$ cat config.mk
export PLATFORM = ihp-sg13g2
export DESIGN_NAME = cpu_mc
export DESIGN_NICKNAME = d
export VERILOG_FILES = /design/src/rtl/cpu_mc_pkg.sv /design/src/rtl/cpu_mc_reg_file.sv /design/src/rtl/cpu_mc.sv
export SDC_FILE = /design/constraint.sdc
export NUM_CORES = 1
export LEC_CHECK = 0
export BUFFER_PORTS_ARGS = -buffer_cell sg13g2_buf_1
export CAP_MARGIN = 20
export CORE_MARGIN = 20
export CORE_UTILIZATION = 42
export CTS_BUF_LIST = sg13g2_buf_2 sg13g2_buf_4 sg13g2_buf_8
export CTS_CLUSTER_DIAMETER = 150
export DETAILED_ROUTE_END_ITERATION = 10
export PLACE_DENSITY_LB_ADDON = 0.08
export SYNTH_ARGS = -nofsm -noshare
export SYNTH_HDL_FRONTEND = slang
export SYNTH_SLANG_ARGS = --single-unit
$ cat constraint.sdc
create_clock -name CLK -period 2.3 [get_ports CLK]
set_input_delay 0.23 -clock CLK [delete_from_list [all_inputs] [get_ports CLK]]
set_output_delay 0.23 -clock CLK [all_outputs]
set_load 0.05 [all_outputs]
$ cat src/rtl/cpu_mc_pkg.sv
// cpu_mc_pkg: instruction field positions, opcode constants, FSM states,
// ALU-op encoding and the opcode decoder shared by the cpu_mc core.
// Optional feature macro: CPU_SHIFT_EN (adds sll/srl/sra/ror, opcodes 13-16).
package cpu_mc_pkg;

   // Instruction word layout: [31:24] opcode, [23:16] rd/offset, [15:8] rt, [7:0] rs/imm
   localparam int FIELD_W = 8;
   localparam int OPC_LSB = 24;
   localparam int RD_LSB  = 16;
   localparam int RT_LSB  = 8;
   localparam int RS_LSB  = 0;

   localparam logic [7:0] OP_LOADI = 8'd0;
   localparam logic [7:0] OP_MOV   = 8'd1;
   localparam logic [7:0] OP_ADD   = 8'd2;
   localparam logic [7:0] OP_SUB   = 8'd3;
   localparam logic [7:0] OP_AND   = 8'd4;
   localparam logic [7:0] OP_OR    = 8'd5;
   localparam logic [7:0] OP_J     = 8'd6;
   localparam logic [7:0] OP_BEQ   = 8'd7;
   localparam logic [7:0] OP_LWD   = 8'd8;
   localparam logic [7:0] OP_LWI   = 8'd9;
   localparam logic [7:0] OP_SWD   = 8'd10;
   localparam logic [7:0] OP_SWI   = 8'd11;
   localparam logic [7:0] OP_BNE   = 8'd12;
`ifdef CPU_SHIFT_EN
   localparam logic [7:0] OP_SLL   = 8'd13;
   localparam logic [7:0] OP_SRL   = 8'd14;
   localparam logic [7:0] OP_SRA   = 8'd15;
   localparam logic [7:0] OP_ROR   = 8'd16;
`endif

   typedef enum logic [1:0] {ST_FETCH, ST_EXEC, ST_MEM} state_t;

   typedef enum logic [3:0] {
      ALU_PASS, ALU_ADD, ALU_SUB, ALU_AND, ALU_OR,
      ALU_SLL, ALU_SRL, ALU_SRA, ALU_ROR
   } alu_op_t;

   typedef enum logic [1:0] {BR_NONE, BR_JUMP, BR_EQ, BR_NE} br_kind_t;

   // Control bundle for the instruction held in IR.
   typedef struct packed {
      logic     legal;
      logic     writes_rd;  // ALU result goes to rd in EXEC
      logic     use_imm;    // operand / address comes from imm instead of rs
      logic     is_load;
      logic     is_store;
      br_kind_t br;
      alu_op_t  alu_op;
   } decode_t;

   function automatic decode_t decode(input logic [7:0] opcode);
      decode_t d;
      d        = '0;
      d.br     = BR_NONE;
      d.alu_op = ALU_PASS;
      d.legal  = 1'b1;
      case (opcode)
         OP_LOADI: begin d.writes_rd = 1'b1; d.use_imm = 1'b1; end
         OP_MOV:   d.writes_rd = 1'b1;
         OP_ADD:   begin d.writes_rd = 1'b1; d.alu_op = ALU_ADD; end
         OP_SUB:   begin d.writes_rd = 1'b1; d.alu_op = ALU_SUB; end
         OP_AND:   begin d.writes_rd = 1'b1; d.alu_op = ALU_AND; end
         OP_OR:    begin d.writes_rd = 1'b1; d.alu_op = ALU_OR;  end
         OP_J:     d.br = BR_JUMP;
         OP_BEQ:   d.br = BR_EQ;
         OP_BNE:   d.br = BR_NE;
         OP_LWD:   d.is_load = 1'b1;
         OP_LWI:   begin d.is_load = 1'b1;  d.use_imm = 1'b1; end
         OP_SWD:   d.is_store = 1'b1;
         OP_SWI:   begin d.is_store = 1'b1; d.use_imm = 1'b1; end
`ifdef CPU_SHIFT_EN
         OP_SLL:   begin d.writes_rd = 1'b1; d.alu_op = ALU_SLL; end
         OP_SRL:   begin d.writes_rd = 1'b1; d.alu_op = ALU_SRL; end
         OP_SRA:   begin d.writes_rd = 1'b1; d.alu_op = ALU_SRA; end
         OP_ROR:   begin d.writes_rd = 1'b1; d.alu_op = ALU_ROR; end
`endif
         default:  d.legal = 1'b0;
      endcase
      return d;
   endfunction

endpackage

$ cat src/rtl/cpu_mc_reg_file.sv
// cpu_mc_reg_file: DATA_W x 2**REG_ADDR_W register file with two asynchronous
// read ports, one synchronous write port and an asynchronous active-low clear.
module cpu_mc_reg_file #(
   parameter int DATA_W     = 8,
   parameter int REG_ADDR_W = 3
) (
   input  logic                  clk,
   input  logic                  rst_n,
   input  logic                  we,
   input  logic [REG_ADDR_W-1:0] waddr,
   input  logic [DATA_W-1:0]     wdata,
   input  logic [REG_ADDR_W-1:0] raddr_a,
   output logic [DATA_W-1:0]     rdata_a,
   input  logic [REG_ADDR_W-1:0] raddr_b,
   output logic [DATA_W-1:0]     rdata_b
);

   localparam int DEPTH = 2 ** REG_ADDR_W;

   logic [DATA_W-1:0] regs [DEPTH];

   // Clear every register on reset, otherwise write at most one per cycle.
   // NOTE: the array is reset on purpose: programs may read any register before writing it.
   always_ff @(posedge clk or negedge rst_n) begin
      if (!rst_n) begin
         for (int i = 0; i < DEPTH; i++) regs[i] <= '0;
      end else if (we) begin
         regs[waddr] <= wdata;
      end
   end

   assign rdata_a = regs[raddr_a];
   assign rdata_b = regs[raddr_b];

endmodule

$ cat src/rtl/cpu_mc.sv
// cpu_mc: multi-cycle CPU (FETCH -> EXEC [-> MEM]) with instruction and data
// busywait handshakes, jumps, conditional branches and load/store.
// Optional feature macro: CPU_SHIFT_EN (shift/rotate opcodes 13-16).
module cpu_mc
   import cpu_mc_pkg::*;
#(
   parameter int DATA_W     = 8,
   parameter int REG_ADDR_W = 3
) (
   input  logic              CLK,
   input  logic              RESET_N,
   output logic [31:0]       PC,
   input  logic [31:0]       INSTRUCTION,
   input  logic              I_BUSYWAIT,
   output logic              D_READ,
   output logic              D_WRITE,
   output logic [DATA_W-1:0] D_ADDR,
   output logic [DATA_W-1:0] D_WDATA,
   input  logic [DATA_W-1:0] D_RDATA,
   input  logic              D_BUSYWAIT,
   output logic              ILLEGAL
);

   state_t                state, state_nxt;
   logic [31:0]           ir;
   decode_t               dec;
   logic [FIELD_W-1:0]    opcode, offset, imm;
   logic [REG_ADDR_W-1:0] rd_addr, rt_addr, rs_addr;
   logic [DATA_W-1:0]     rt_val, rs_val, imm_ext, op_b, alu_res, rf_wdata;
   logic                  rf_we, take_branch;
   logic [31:0]           pc_plus4, br_target;
   logic                  unused_ir;

   // Instruction fields; register fields use only their low REG_ADDR_W bits.
   assign opcode  = ir[OPC_LSB +: FIELD_W];
   assign offset  = ir[RD_LSB  +: FIELD_W];
   assign imm     = ir[RS_LSB  +: FIELD_W];
   assign rd_addr = ir[RD_LSB  +: REG_ADDR_W];
   assign rt_addr = ir[RT_LSB  +: REG_ADDR_W];
   assign rs_addr = ir[RS_LSB  +: REG_ADDR_W];
   assign imm_ext = DATA_W'(imm);
   // High register-field bits are don't-care for small register files.
   assign unused_ir = ^ir;

   assign dec = decode(opcode);

   cpu_mc_reg_file #(
      .DATA_W     (DATA_W),
      .REG_ADDR_W (REG_ADDR_W)
   ) u_reg_file (
      .clk     (CLK),
      .rst_n   (RESET_N),
      .we      (rf_we),
      .waddr   (rd_addr),
      .wdata   (rf_wdata),
      .raddr_a (rt_addr),
      .rdata_a (rt_val),
      .raddr_b (rs_addr),
      .rdata_b (rs_val)
   );

   // Next-PC arithmetic; the 32-bit adders wrap naturally.
   assign pc_plus4    = PC + 32'd4;
   assign br_target   = pc_plus4 + {{22{offset[7]}}, offset, 2'b00};
   assign take_branch = (dec.br == BR_JUMP)
                     || (dec.br == BR_EQ && rt_val == rs_val)
                     || (dec.br == BR_NE && rt_val != rs_val);

   assign op_b = dec.use_imm ? imm_ext : rs_val;

`ifdef CPU_SHIFT_EN
   int shamt;
   assign shamt = int'(imm) % DATA_W;
`endif

   // ALU: rd <- f(rt, rs/imm); subtraction is two's-complement addition.
   always_comb begin
      alu_res = op_b;
      case (dec.alu_op)
         ALU_ADD: alu_res = rt_val + op_b;
         ALU_SUB: alu_res = rt_val + (~op_b + 1'b1);
         ALU_AND: alu_res = rt_val & op_b;
         ALU_OR:  alu_res = rt_val | op_b;
`ifdef CPU_SHIFT_EN
         ALU_SLL: alu_res = rt_val << shamt;
         ALU_SRL: alu_res = rt_val >> shamt;
         ALU_SRA: alu_res = $unsigned($signed(rt_val) >>> shamt);
         ALU_ROR: alu_res = (rt_val >> shamt) | (rt_val << (DATA_W - shamt));
`endif
         default: alu_res = op_b;
      endcase
   end

   // State register.
   // NOTE: sequential state uses non-blocking assignments so every flop samples pre-edge values.
   always_ff @(posedge CLK or negedge RESET_N) begin
      if (!RESET_N) state <= ST_FETCH;
      else          state <= state_nxt;
   end

   // Next-state logic plus register-file write control and the ILLEGAL pulse.
   // NOTE: every output gets a default before the case so no path infers a latch.
   always_comb begin
      state_nxt = state;
      rf_we     = 1'b0;
      rf_wdata  = alu_res;
      ILLEGAL   = 1'b0;
      case (state)
         ST_FETCH: if (!I_BUSYWAIT) state_nxt = ST_EXEC;
         ST_EXEC: begin
            ILLEGAL = !dec.legal;
            if (dec.is_load || dec.is_store) begin
               state_nxt = ST_MEM;
            end else begin
               state_nxt = ST_FETCH;
               rf_we     = dec.writes_rd;
            end
         end
         ST_MEM: begin
            if (!D_BUSYWAIT) begin
               state_nxt = ST_FETCH;
               rf_we     = dec.is_load;
               rf_wdata  = D_RDATA;
            end
         end
         default: state_nxt = ST_FETCH;
      endcase
   end

   // Datapath registers: IR capture, PC update and the registered memory strobes.
   always_ff @(posedge CLK or negedge RESET_N) begin
      if (!RESET_N) begin
         PC      <= '0;
         ir      <= '0;
         D_READ  <= 1'b0;
         D_WRITE <= 1'b0;
         D_ADDR  <= '0;
         D_WDATA <= '0;
      end else begin
         case (state)
            ST_FETCH: if (!I_BUSYWAIT) ir <= INSTRUCTION;
            ST_EXEC: begin
               if (dec.is_load || dec.is_store) begin
                  D_READ  <= dec.is_load;
                  D_WRITE <= dec.is_store;
                  D_ADDR  <= op_b;
                  D_WDATA <= rt_val;
               end else begin
                  PC <= take_branch ? br_target : pc_plus4;
               end
            end
            ST_MEM: begin
               if (!D_BUSYWAIT) begin
                  D_READ  <= 1'b0;
                  D_WRITE <= 1'b0;
                  PC      <= pc_plus4;
               end
            end
            default: ;
         endcase
      end
   end

endmodule
==> results of run 1 <==
## sequential cells by signal, indices dropped and copies added (netlist names)
register,count
D_ADDR,8
D_READ,1
D_WDATA,8
D_WRITE,1
PC,30
ir,27
state,2
u_reg_file.regs,64
## worst register-to-register path: stages (launching register included)
cell	delay (ps)
dfrbpq_1	180
nor4_2	140
buf_2	130
nor2b_2	190
buf_1	120
a21oi_2	70
or3_1	160
o21ai_1	150
a221oi_1	150
a221oi_1	210
mux2_1	200
and4_1	90
a221oi_1	210
buf_4	190
o21ai_1	80
## worst min-delay path by stage
stage,from,end,cells past startpoint,slack (ps)
final,INSTRUCTION[2],ir[2],3,80
after global routing,INSTRUCTION[1],ir[1],3,40
after CTS,INSTRUCTION[19],ir[19],3,50
after detailed placement,PC[31],PC[31],1,270
after global placement,PC[31],PC[31],1,270
after floorplan,u_reg_file.regs[21],u_reg_file.regs[21],2,270
## routing by layer
layer   vias to the layer above  GRT usage
Metal3                      205      0.161
Metal4                        2          0
Metal1                     4941          -
Metal2                     4400      0.214
Metal5                        -          0
## kinds of logic after synthesis
logic type | Yosys count
DFF | 141
muxes | 117
AOI/OAI and AO/OA | 237
buffers and inverters | 168
xor gates and xnor gates | 75
and+or+nand+nor | 439
other | 1
## where the power goes
group	switching, W	internal (W)
sequential	0.000153	0.00363
combinational	0.00110	0.000927
clock	0.000874	0.00158
## placed cells by master (no fill, tap or decap), types with 32 or more instances in the layout
master / instances
nor2_1: 70
a21oi_1: 46
nand2_1: 114
xnor2_1: 48
buf_2: 34
o21ai_1: 105
buf_8: 70
nor3_1: 46
mux4_1: 32
mux2_1: 78
nand3_1: 44
dfrbpq_1: 135
a221oi_1: 34
buf_1: 320
inv_1: 49
## cell type report
class	instances	area share
clock buffers	49	0.0515
clock inverters	13	0.00315
inverters	36	0.00873
multi-input cells	868	0.465
flip-flops and latches	141	0.308
tie cells	2	0.000647
repair buffers	396	0.162
## per-stage QoR
stage | hold WS (ps) | setup slack, ps
final | 79.5 | -97.7
after CTS | 50.5 | -71.5
after floorplan | 272 | 8.67
after detailed placement | 268 | -92.8
after global routing | 38.4 | -279
after global placement | 266 | -71.9
## what timing repair did
action,4_1_cts,5_1_grt
pin swaps,13,43
setup buffers,6,46
resized for setup,8,77
endpoints found under the setup margin,32,78
==> impl_results.md, run 1 <==
- Status: complete, but fails checks
- Failing checks: max-fanout violations, negative setup slack
- Ys Warns: 1
- Crit share post-route: 1.04
- Initial Utilization: 0.432
- Fin. max-slew vios: 0
- CP bufs+invs: 3
- CP max stage cell: a221oi_1
- Worst-case reg-to-reg path depth: 14
- Leak: approximately 1400 nW
- Slew margin rel.: 0.825
- Crit-path leading delay family: compound AO/OA/AOI/OAI gates
- Final instance area: about 22,000 sq um
- Worst VDD drop: 8730 uV
- Metal4 Wirelength: 1.25 mm
- Post-synthesis mux area share: 0.150
- Simple-gate share of the synthesized area: 0.212
- Non-filler cells, final: 1,505
- RSZ-0062 raised after global routing: yes
- Post-synthesis sequential area ratio: 0.376
- Largest family of logic cells by synthesized area: simple AND/OR/NAND/NOR gates
- Largest net degree at the start of global routing: 17
- Die Ht: 249 microns
- Ant diodes: 0
- Syn-to-layout area delta: 22.0%
- Root buf cell: buf_8
- PnR Total Power: 0.00826 W
- Post-synth cell types: 37
- Max-fanout violation count: 1
- DRC: 0
- Worst-path clk slew: 30 ps
- Most instantiated library cell after synthesis: dfrbpq_1
- DR WL Metal3: between 20 and 25 mm
- Depth of the CTS H-tree: 5
- CTS tree: built
- IO Count: 95
- Clock Latency Late Sink: 320 ps
- CORE AREA: 42,600 sq um
- Reg area: 6920 sq um
- Gr ovfl total: 0
- CP Capture Type: flip-flop
- Port Buf Inserts: 87
- Slew @ Worst Pin: 439 ps
- Tap cells: 0
- Clock Tree Buf Depth: 3
- Max_cap viols: 0
- Leading cell types by count after synthesis: dfrbpq_1 (141), nand2_1 (117), o21ai_1 (105)
- Die ar.: 62,100 sq um
- Startpoint types: flip-flop
- Vias per cell: around 6.3
- Mapped cell area: ~18,000 sq um
- FF+latch count, synth: 141
- Site Rows: 54
- Die X: 249 microns
- Most area-consuming cells after synthesis: dfrbpq_1 (38%), mux2_1 (8.4%), mux4_1 (6.6%), o21ai_1 (5.2%), nand2_1 (4.6%)
- Vias in the first global route: 9,516
- Worst endpoint data arrival time: 2580 ps
- RD Place Congestion: around 0.5
- Multi-input gate area: 10,400 sq um
- Clock skew: 21.4 ps
- WL Metal2: 21.9 mm
- Post-DP HPWL: 33.8 mm
- Worst R2R Start: ir[30]
- DRT iter0 DRCs: 533
- Final setup fails: 23
- Initial antenna violation count: 0
- Critical setup path kind: flip-flop to flip-flop
- XOR/XNOR Fraction of Synth Area: 0.0592
- Cts hold-fix bufs: 0
- Compound-gate portion of the synthesized area: 0.132
- Clock sink count: 141
- Core Util, Final: 0.527
- Most common cell on crit path: a221oi_1
- Largest stage delay on the critical path: 210 ps
- Placed cell area: 20,300 sq um
- Min cycle time layout: 2400 ps
- DRT antenna net count: 0
- Max Used Layer: Metal5
- Filler Cell Count: 2,495
- CP Capture Point: u_reg_file.regs[14]
- R2R setup slack: -100 ps
- 1st-pass router iterations: 4
- Yosys top cell area share: 0.376
- Nets: 1,538
- First-pass GRT wire length: between 60 and 70 mm
- Placed Instances: ~1,400
- Worst EP required: around 2500 ps
- Post-Synthesis Cells: 1,178
- RR Endpoint: u_reg_file.regs[14]
- Critical Path, Cell by Cell: nor4_2, buf_2, nor2b_2, buf_1, a21oi_2, or3_1, o21ai_1, a221oi_1, a221oi_1, mux2_1, and4_1, a221oi_1, buf_4, o21ai_1
- Fin Setup TNS: -1360 ps
- Drt wl/cell: 29.5 microns
- Fraction of layout cells with a size suffix above 1: 0.127
- Total track usage: 0.0926
- Critical path depth: 14
- CP max FO: 8
- Number of CTS-inserted buffers: 49
- Dominant synthesized flop cell: dfrbpq_1
- Detailed Route WL: 44.3 mm
- Area leader, netlist: dfrbpq_1
- Worst Setup SP: ir[30]
- Worst hold path class: input pin to flip-flop
- Power Dens Cells: ~370 nW/um^2
- Final Hold Vio Count: 0
- Vias post-DR: roughly 9,500
- Final worst slack: -97.7 ps
- Syn_area_per_cell: roughly 16 sq um
- Peak Freq: 0.417 GHz
Note: power is estimated with default switching activity, not from simulation.
==> inputs of run 2 (changes only) <==
--- a/config.mk
+++ b/config.mk
@@ -13,6 +13,7 @@
 export CTS_CLUSTER_DIAMETER = 150
 export DETAILED_ROUTE_END_ITERATION = 10
 export PLACE_DENSITY_LB_ADDON = 0.08
+export RECOVER_POWER = 50
 export SYNTH_ARGS = -nofsm -noshare
 export SYNTH_HDL_FRONTEND = slang
 export SYNTH_SLANG_ARGS = --single-unit
==> run 2 against run 1 <==
  * The flow still finishes with violations (max-fanout violations, negative setup slack)
  * Setup slack improved by 9.1 ps
  * Sequential power barely moved
  * Wire length barely moved
  * Register-to-register slack barely moved
  * Combinational power barely moved
  * Critical path type unchanged
  * Critical endpoint unchanged
  * Highest routed layer unchanged
==> impl_results.md, run 2 (synthesis results as in run 1) <==
- Status: complete, but fails checks
- Failing checks: max-fanout violations, negative setup slack
- Tap cells: 0 (unchanged)
- Commonest non-fill, non-tap cell in the layout: buf_1
- Number of CTS-inserted buffers: 49 (unchanged)
- Slew @ Worst Pin: 460 ps (+21.6 ps)
- Placed Instances: 1,393 (unchanged)
- DRC: 0 (unchanged)
- Nets: 1,538 (unchanged)
- Critical setup path kind: flip-flop to flip-flop
- Filler Cell Count: 2,504 (+0.36%)
- Vias per cell: 6.35 (+0.14%)
- CP max FO: 8 (unchanged)
- Max reg flops: 64 (unchanged)
- Fin. max-slew vios: 0 (unchanged)
- Non-filler cells, final: 1,505 (unchanged)
- Clock skew: 21.4 ps (+0.0519 ps)
- Metal4 Wirelength: 1.09 mm (-13%)
- Die X: 249 microns (unchanged)
- Biggest regs: u_reg_file.regs (64), PC (30), ir (27)
- Hold slack: 79.5 ps (+0.0116 ps)
- R2R setup slack: -90 ps (about the same)
- DRT antenna net count: 0 (unchanged)
- WL Metal2: 22.0 mm (+0.61%)
- Die Ht: 249 microns (unchanged)
- Worst VDD drop: 8670 uV (-0.78%)
- CP max stage cell: a221oi_1
- Clock Latency Late Sink: 320 ps (about the same)
- Fraction of layout cells with a size suffix above 1: 0.120 (-0.00664)
- Crit share post-route: 1.04 (-0.00394)
- 1st-pass router iterations: 4 (unchanged)
- Clock Tree Buf Depth: 3 (unchanged)
- Post-DP HPWL: 33.8 mm (unchanged)
- IO Count: 95 (unchanged)
- Startpoint types: flip-flop
- Most frequent cells in the layout: buf_1 (330), dfrbpq_1 (135), nand2_1 (114)
- Gr ovfl total: 0 (unchanged)
- Final worst slack: -88.6 ps (+9.07 ps)
- Max_cap viols: 0 (unchanged)
- Syn-to-layout area delta: 21.7%
- RD Place Congestion: 0.499 (unchanged)
- Drt wl/cell: 29.4 microns (about the same)
- RSZ-0062 raised after global routing: yes
- Worst-path clk slew: 30 ps (about the same)
- DRT iter0 DRCs: 516 (-3.2%)
- Final Hold Vio Count: 0 (unchanged)
- Max-fanout violation count: 1 (unchanged)
- Site Rows: 54 (unchanged)
- Clock sink count: 141 (unchanged)
- Setup Slack @ Placement: -92.8 ps (unchanged)
- Critical Path, Cell by Cell: nor4_2, buf_2, nor2b_2, buf_1, a21oi_2, or3_1, o21ai_1, a221oi_1, a221oi_1, mux2_1, and4_1, a221oi_1, buf_4, o21ai_1
- Slew margin rel.: 0.816 (-0.00862)
- Die ar.: 62,100 sq um (unchanged)
- Most flops, register: u_reg_file.regs
- Leak: 1370 nW (about the same)
- Most common cell on crit path: a221oi_1
- Vias in the first global route: 9,516 (unchanged)
- Peak Freq: 0.419 GHz (+0.38%)
- DR WL Metal3: 21.2 mm (about the same)
- Cts hold-fix bufs: 0 (unchanged)
- Final setup fails: 16 (-30%)
- First-pass GRT wire length: 66.3 mm (unchanged)
- Worst EP required: 2480 ps (about the same)
- CORE AREA: 42,600 sq um (unchanged)
- Largest net degree at the start of global routing: 17 (unchanged)
- Largest stage delay on the critical path: 220 ps (about the same)
- Total track usage: 0.0926 (unchanged)
- CTS tree: built
- Root buf cell: buf_8
- Vias post-DR: 9,561 (+0.14%)
- Power Dens Cells: 369 nW/um^2 (+0.18%)
- Detailed Route WL: 44.3 mm (about the same)
- Worst endpoint data arrival time: 2570 ps (about the same)
- CP Capture Type: flip-flop
- Worst hold path class: input pin to flip-flop
- Min cycle time layout: 2390 ps (-9.07 ps)
- Ant diodes: 0 (unchanged)
- Initial Utilization: 0.432 (unchanged)
- Port Buf Inserts: 87 (unchanged)
- Depth of the CTS H-tree: 5 (unchanged)
- Initial antenna violation count: 0 (unchanged)
run 2: changes by cell type in the layout (fill, tap and decap cells not counted):
cell   previous run  this run
buf_1           320       330
buf_2            34        28
buf_4            14        12
buf_8            70        68
run 2: repair_timing:
action / 4_1_cts / 5_1_grt
setup endpoints to repair: 32 / 78
pin swaps: 13 / 43
setup buffers: 6 / 46
resized for setup: 8 / 77
run 2: stage by stage:
step | total power [W] | instance area (sq um) | TNS, ps | util
after floorplan | 0.00515 | 18400 | 0 | -
after global placement | 0.00571 | 20300 | -990 | 0.475
after detailed placement | 0.00572 | 20300 | -1250 | 0.475
after CTS | 0.00819 | 21600 | -659 | 0.506
after global routing | 0.00858 | 22400 | -8040 | 0.525
final | 0.00826 | 22400 | -1120 | 0.525
run 2: final cells by class:
type,count,area (sq um),share of cell area
clock inverters,13,70.8,0.00316
clock buffers,49,1160,0.0516
repair buffers,396,3590,0.160
multi-input cells,868,10400,0.466
inverters,36,196,0.00875
tie cells,2,14.5,0.000648
flip-flops and latches,141,6920,0.309
run 2: path summary, 6_finish.rpt:
| path | start | end | cells after the start |
|---|---|---|---|
| min reg2reg | PC[31] | PC[31] | 1 |
| max | ir[30] | u_reg_file.regs[14] | 14 |
| max in group asynchronous | RESET_N | ir[6] | 4 |
| min in group asynchronous | RESET_N | PC[22] | 1 |
| max reg2reg | ir[30] | u_reg_file.regs[14] | 14 |
| min | INSTRUCTION[2] | ir[2] | 3 |
run 2: routing by layer:
layer | vias up | part of all wire | global-route usage
Metal3 | 192 | 0.48 | 0.161
Metal1 | 4942 | - | -
Metal4 | 4 | 0.025 | 0
Metal5 | - | 0.00025 | 0
Metal2 | 4423 | 0.50 | 0.214
run 2: power breakdown:
part           switching [W]  total [W]  internal [W]
clock               0.000874    0.00245       0.00158
sequential          0.000153    0.00379       0.00363
combinational        0.00110    0.00202      0.000922
total                0.00212    0.00826       0.00613
run 2: worst max-delay path, delay by kind of cell, from the launching register on:
kind                   cells  cell delay [ps]
AND/OR/NAND/NOR            4              570
AO/OA/AOI/OAI              6              890
multiplexers               1              200
flip-flops                 1              180
buffers and inverters      3              430
==> inputs of run 3 (changes only) <==
--- a/config.mk
+++ b/config.mk
@@ -7,6 +7,7 @@
 export LEC_CHECK = 0
 export BUFFER_PORTS_ARGS = -buffer_cell sg13g2_buf_1
 export CAP_MARGIN = 20
+export CORE_ASPECT_RATIO = 1.2
 export CORE_MARGIN = 20
 export CORE_UTILIZATION = 42
 export CTS_BUF_LIST = sg13g2_buf_2 sg13g2_buf_4 sg13g2_buf_8
==> run 3 against run 2 <==
  * The run still ends with max-fanout violations, negative setup slack unresolved
  * Design area is 0.19% lower
  * Setup slack better by 48 ps
  * Clock power hardly changed
  * Count of clock-buffer cells in the layout stayed put
  * Non-clock buffer count is 18 lower
  * Wire length is 0.68% lower
  * Combinational power hardly changed
  * Total power is 0.18% lower
  * Via count hardly changed
  * First-iteration DRC count is 5.6% higher
  * Final cell count is 1.2% lower
  * Sequential power hardly changed
  * Highest routed layer is now Metal4
==> impl_results.md, run 3 (synthesis results as in run 1) <==
- Status: complete, but fails checks
- Failing checks: max-fanout violations, negative setup slack
- Site Rows: 59 (+9.3%)
- Commonest non-fill, non-tap cell in the layout: buf_1
- Clock Latency Late Sink: 310 ps (about the same)
- Final worst slack: -40.9 ps (+47.7 ps)
- Worst-path clk slew: 30 ps (about the same)
- Metal4 Wirelength: 1.26 mm (+16%)
- Final setup fails: 13 (-3)
- Grt Metal3 use: 0.137 (-0.0244)
- Vias per cell: 6.43 (+1.3%)
- Slew margin rel.: 0.819 (+0.00209)
- Die Ht: 269 microns (+8.0%)
- Final Hold Vio Count: 0 (unchanged)
- CTS tree: built
- CP Capture Type: flip-flop
- Gr busiest metal: Metal2
- PnR Total Power: 0.00824 W (-0.18%)
- Vias post-DR: 9,565 (+0.042%)
- Gr ovfl total: 0 (unchanged)
- DRT iter0 DRCs: 545 (+5.6%)
- Clock Tree Buf Depth: 3 (unchanged)
- Worst EP required: 2450 ps (-30 ps)
- WL Metal2: 24.5 mm (+11%)
- Fraction of layout cells with a size suffix above 1: 0.135 (+0.0149)
- Max_cap viols: 0 (unchanged)
- DR WL Metal3: 18.2 mm (-14%)
- Total track usage: 0.0922 (-0.000402)
- Fin Setup TNS: -147 ps (+970 ps)
- Leak: 1370 nW (about the same)
- Tap cells: 0 (unchanged)
- Drt wl/cell: 29.6 microns (+0.52%)
- Initial Utilization: 0.433 (+0.00123)
- CORE AREA: 42,500 sq um (-0.29%)
- Most frequent cells in the layout: buf_1 (317), dfrbpq_1 (132), nand2_1 (112)
- Vias in the first global route: 9,444 (-0.76%)
- Power Dens Cells: 369 nW/um^2 (about the same)
- Detailed Route WL: 44.0 mm (-0.68%)
- Critical setup path kind: flip-flop to flip-flop
- CP max FO: 8 (unchanged)
- Largest net degree at the start of global routing: 17 (unchanged)
- Ant diodes: 0 (unchanged)
- IO Count: 95 (unchanged)
- Max-fanout violation count: 1 (unchanged)
- Worst endpoint data arrival time: 2490 ps (-80 ps)
- Biggest regs: u_reg_file.regs (64), PC (30), ir (27)
- Crit share post-route: 1.02 (-0.0208)
- Max reg flops: 64 (unchanged)
- Most flops, register: u_reg_file.regs
- Worst VDD drop: 6150 uV (-29%)
- Post-DP HPWL: 33.7 mm (-0.17%)
- Peak Freq: 0.427 GHz (+2.0%)
- Clock sink count: 141 (unchanged)
- Reg area: 6920 sq um (about the same)
- Clock skew: 10.1 ps (-11.3 ps)
- Initial antenna violation count: 0 (unchanged)
- Number of CTS-inserted buffers: 49 (unchanged)
- Worst hold path class: input pin to flip-flop
- DRT antenna net count: 0 (unchanged)
- Port Buf Inserts: 87 (unchanged)
- Metal2 Use GR: 0.244 (+0.0298)
- Slew @ Worst Pin: 455 ps (-5.23 ps)
- Metal4 Track Usage GR: 0 (unchanged)
- Syn-to-layout area delta: 21.5%
- Core Util, Final: 0.526 (about the same)
- First-pass GRT wire length: 66.8 mm (+0.81%)
- Root buf cell: buf_8
- Depth of the CTS H-tree: 5 (unchanged)
- Fin. max-slew vios: 0 (unchanged)
- Min cycle time layout: 2340 ps (-47.7 ps)
- Multi-input gate area: 10,600 sq um (+1.2%)
- Filler Cell Count: 2,494 (-0.40%)
- Startpoint types: flip-flop
- Die ar.: 62,200 sq um (+0.11%)
- 1st-pass router iterations: 5 (+1)
- RSZ-0062 raised after global routing: yes
- Die X: 231 microns (-7.3%)
- Nets: 1,520 (-1.2%)
- RD Place Congestion: 0.504 (+1.1%)
- DRC: 0 (unchanged)
run 3: worst max-delay path, stage by stage, from the launching register on:
cell and delay, ps:
dfrbpq_2 180, nor4_2 180, nor2b_2 230, buf_1 120, a21oi_1 60, mux2_1 150
buf_4 100, nor2_1 80, a221oi_1 120, a221oi_1 240, buf_2 150, a221oi_1 40
a21oi_1 110, mux2_2 270, a221oi_1 160
run 3: layer usage:
layer / share of wire / vias up
Metal1: - / 4907
Metal2: 0.56 / 4433
Metal3: 0.41 / 225
Metal4: 0.029 / 0
Metal5: 0 / -
run 3: power breakdown:
group          internal, W  total, W  switching (W)
sequential         0.00364   0.00378       0.000148
clock              0.00158   0.00246       0.000879
combinational     0.000898   0.00200        0.00110
run 3: final cells by class:
type / instances / share of cell area
Clock buffer: 49 / 0.0517
Sequential cell: 141 / 0.310
Inverter: 36 / 0.00893
Multi-Input combinational cell: 868 / 0.473
Tie cell: 2 / 0.000650
Timing Repair Buffer: 378 / 0.153
Clock inverter: 13 / 0.00317
run 3: final timing paths:
kind	startpoint	to	slack, ps	cells past startpoint
setup / recovery	ir[30]	u_reg_file.regs[55]	-40	14
hold / removal	INSTRUCTION[20]	ir[20]	80	3
setup reg to reg	ir[30]	u_reg_file.regs[55]	-40	14
hold reg to reg	PC[31]	PC[31]	280	1
max in group asynchronous	RESET_N	ir[17]	1220	4
min in group asynchronous	RESET_N	state[0]	460	2
run 3: per-stage QoR:
stage	hold WS [ps]	worst slack [ps]	instances	area, sq um
final	80.6	-40.9	1487	22300
after global routing	45.8	-204	1487	22300
after CTS	54.7	-23.9	1441	21400
after detailed placement	272	-128	1372	20100
after global placement	266	-124	1372	20100
after floorplan	272	8.67	1179	18400
run 3: what timing repair did:
| item | CTS | global route |
|---|---|---|
| resized for setup | 19 | 92 |
| gates cloned | 0 | 0 |
| setup endpoints to repair | 61 | 69 |
| setup buffers | 7 | 51 |
| endpoints found under the hold margin | 0 | 0 |
| pin swaps | 23 | 68 |
| hold buffers | 0 | 0 |
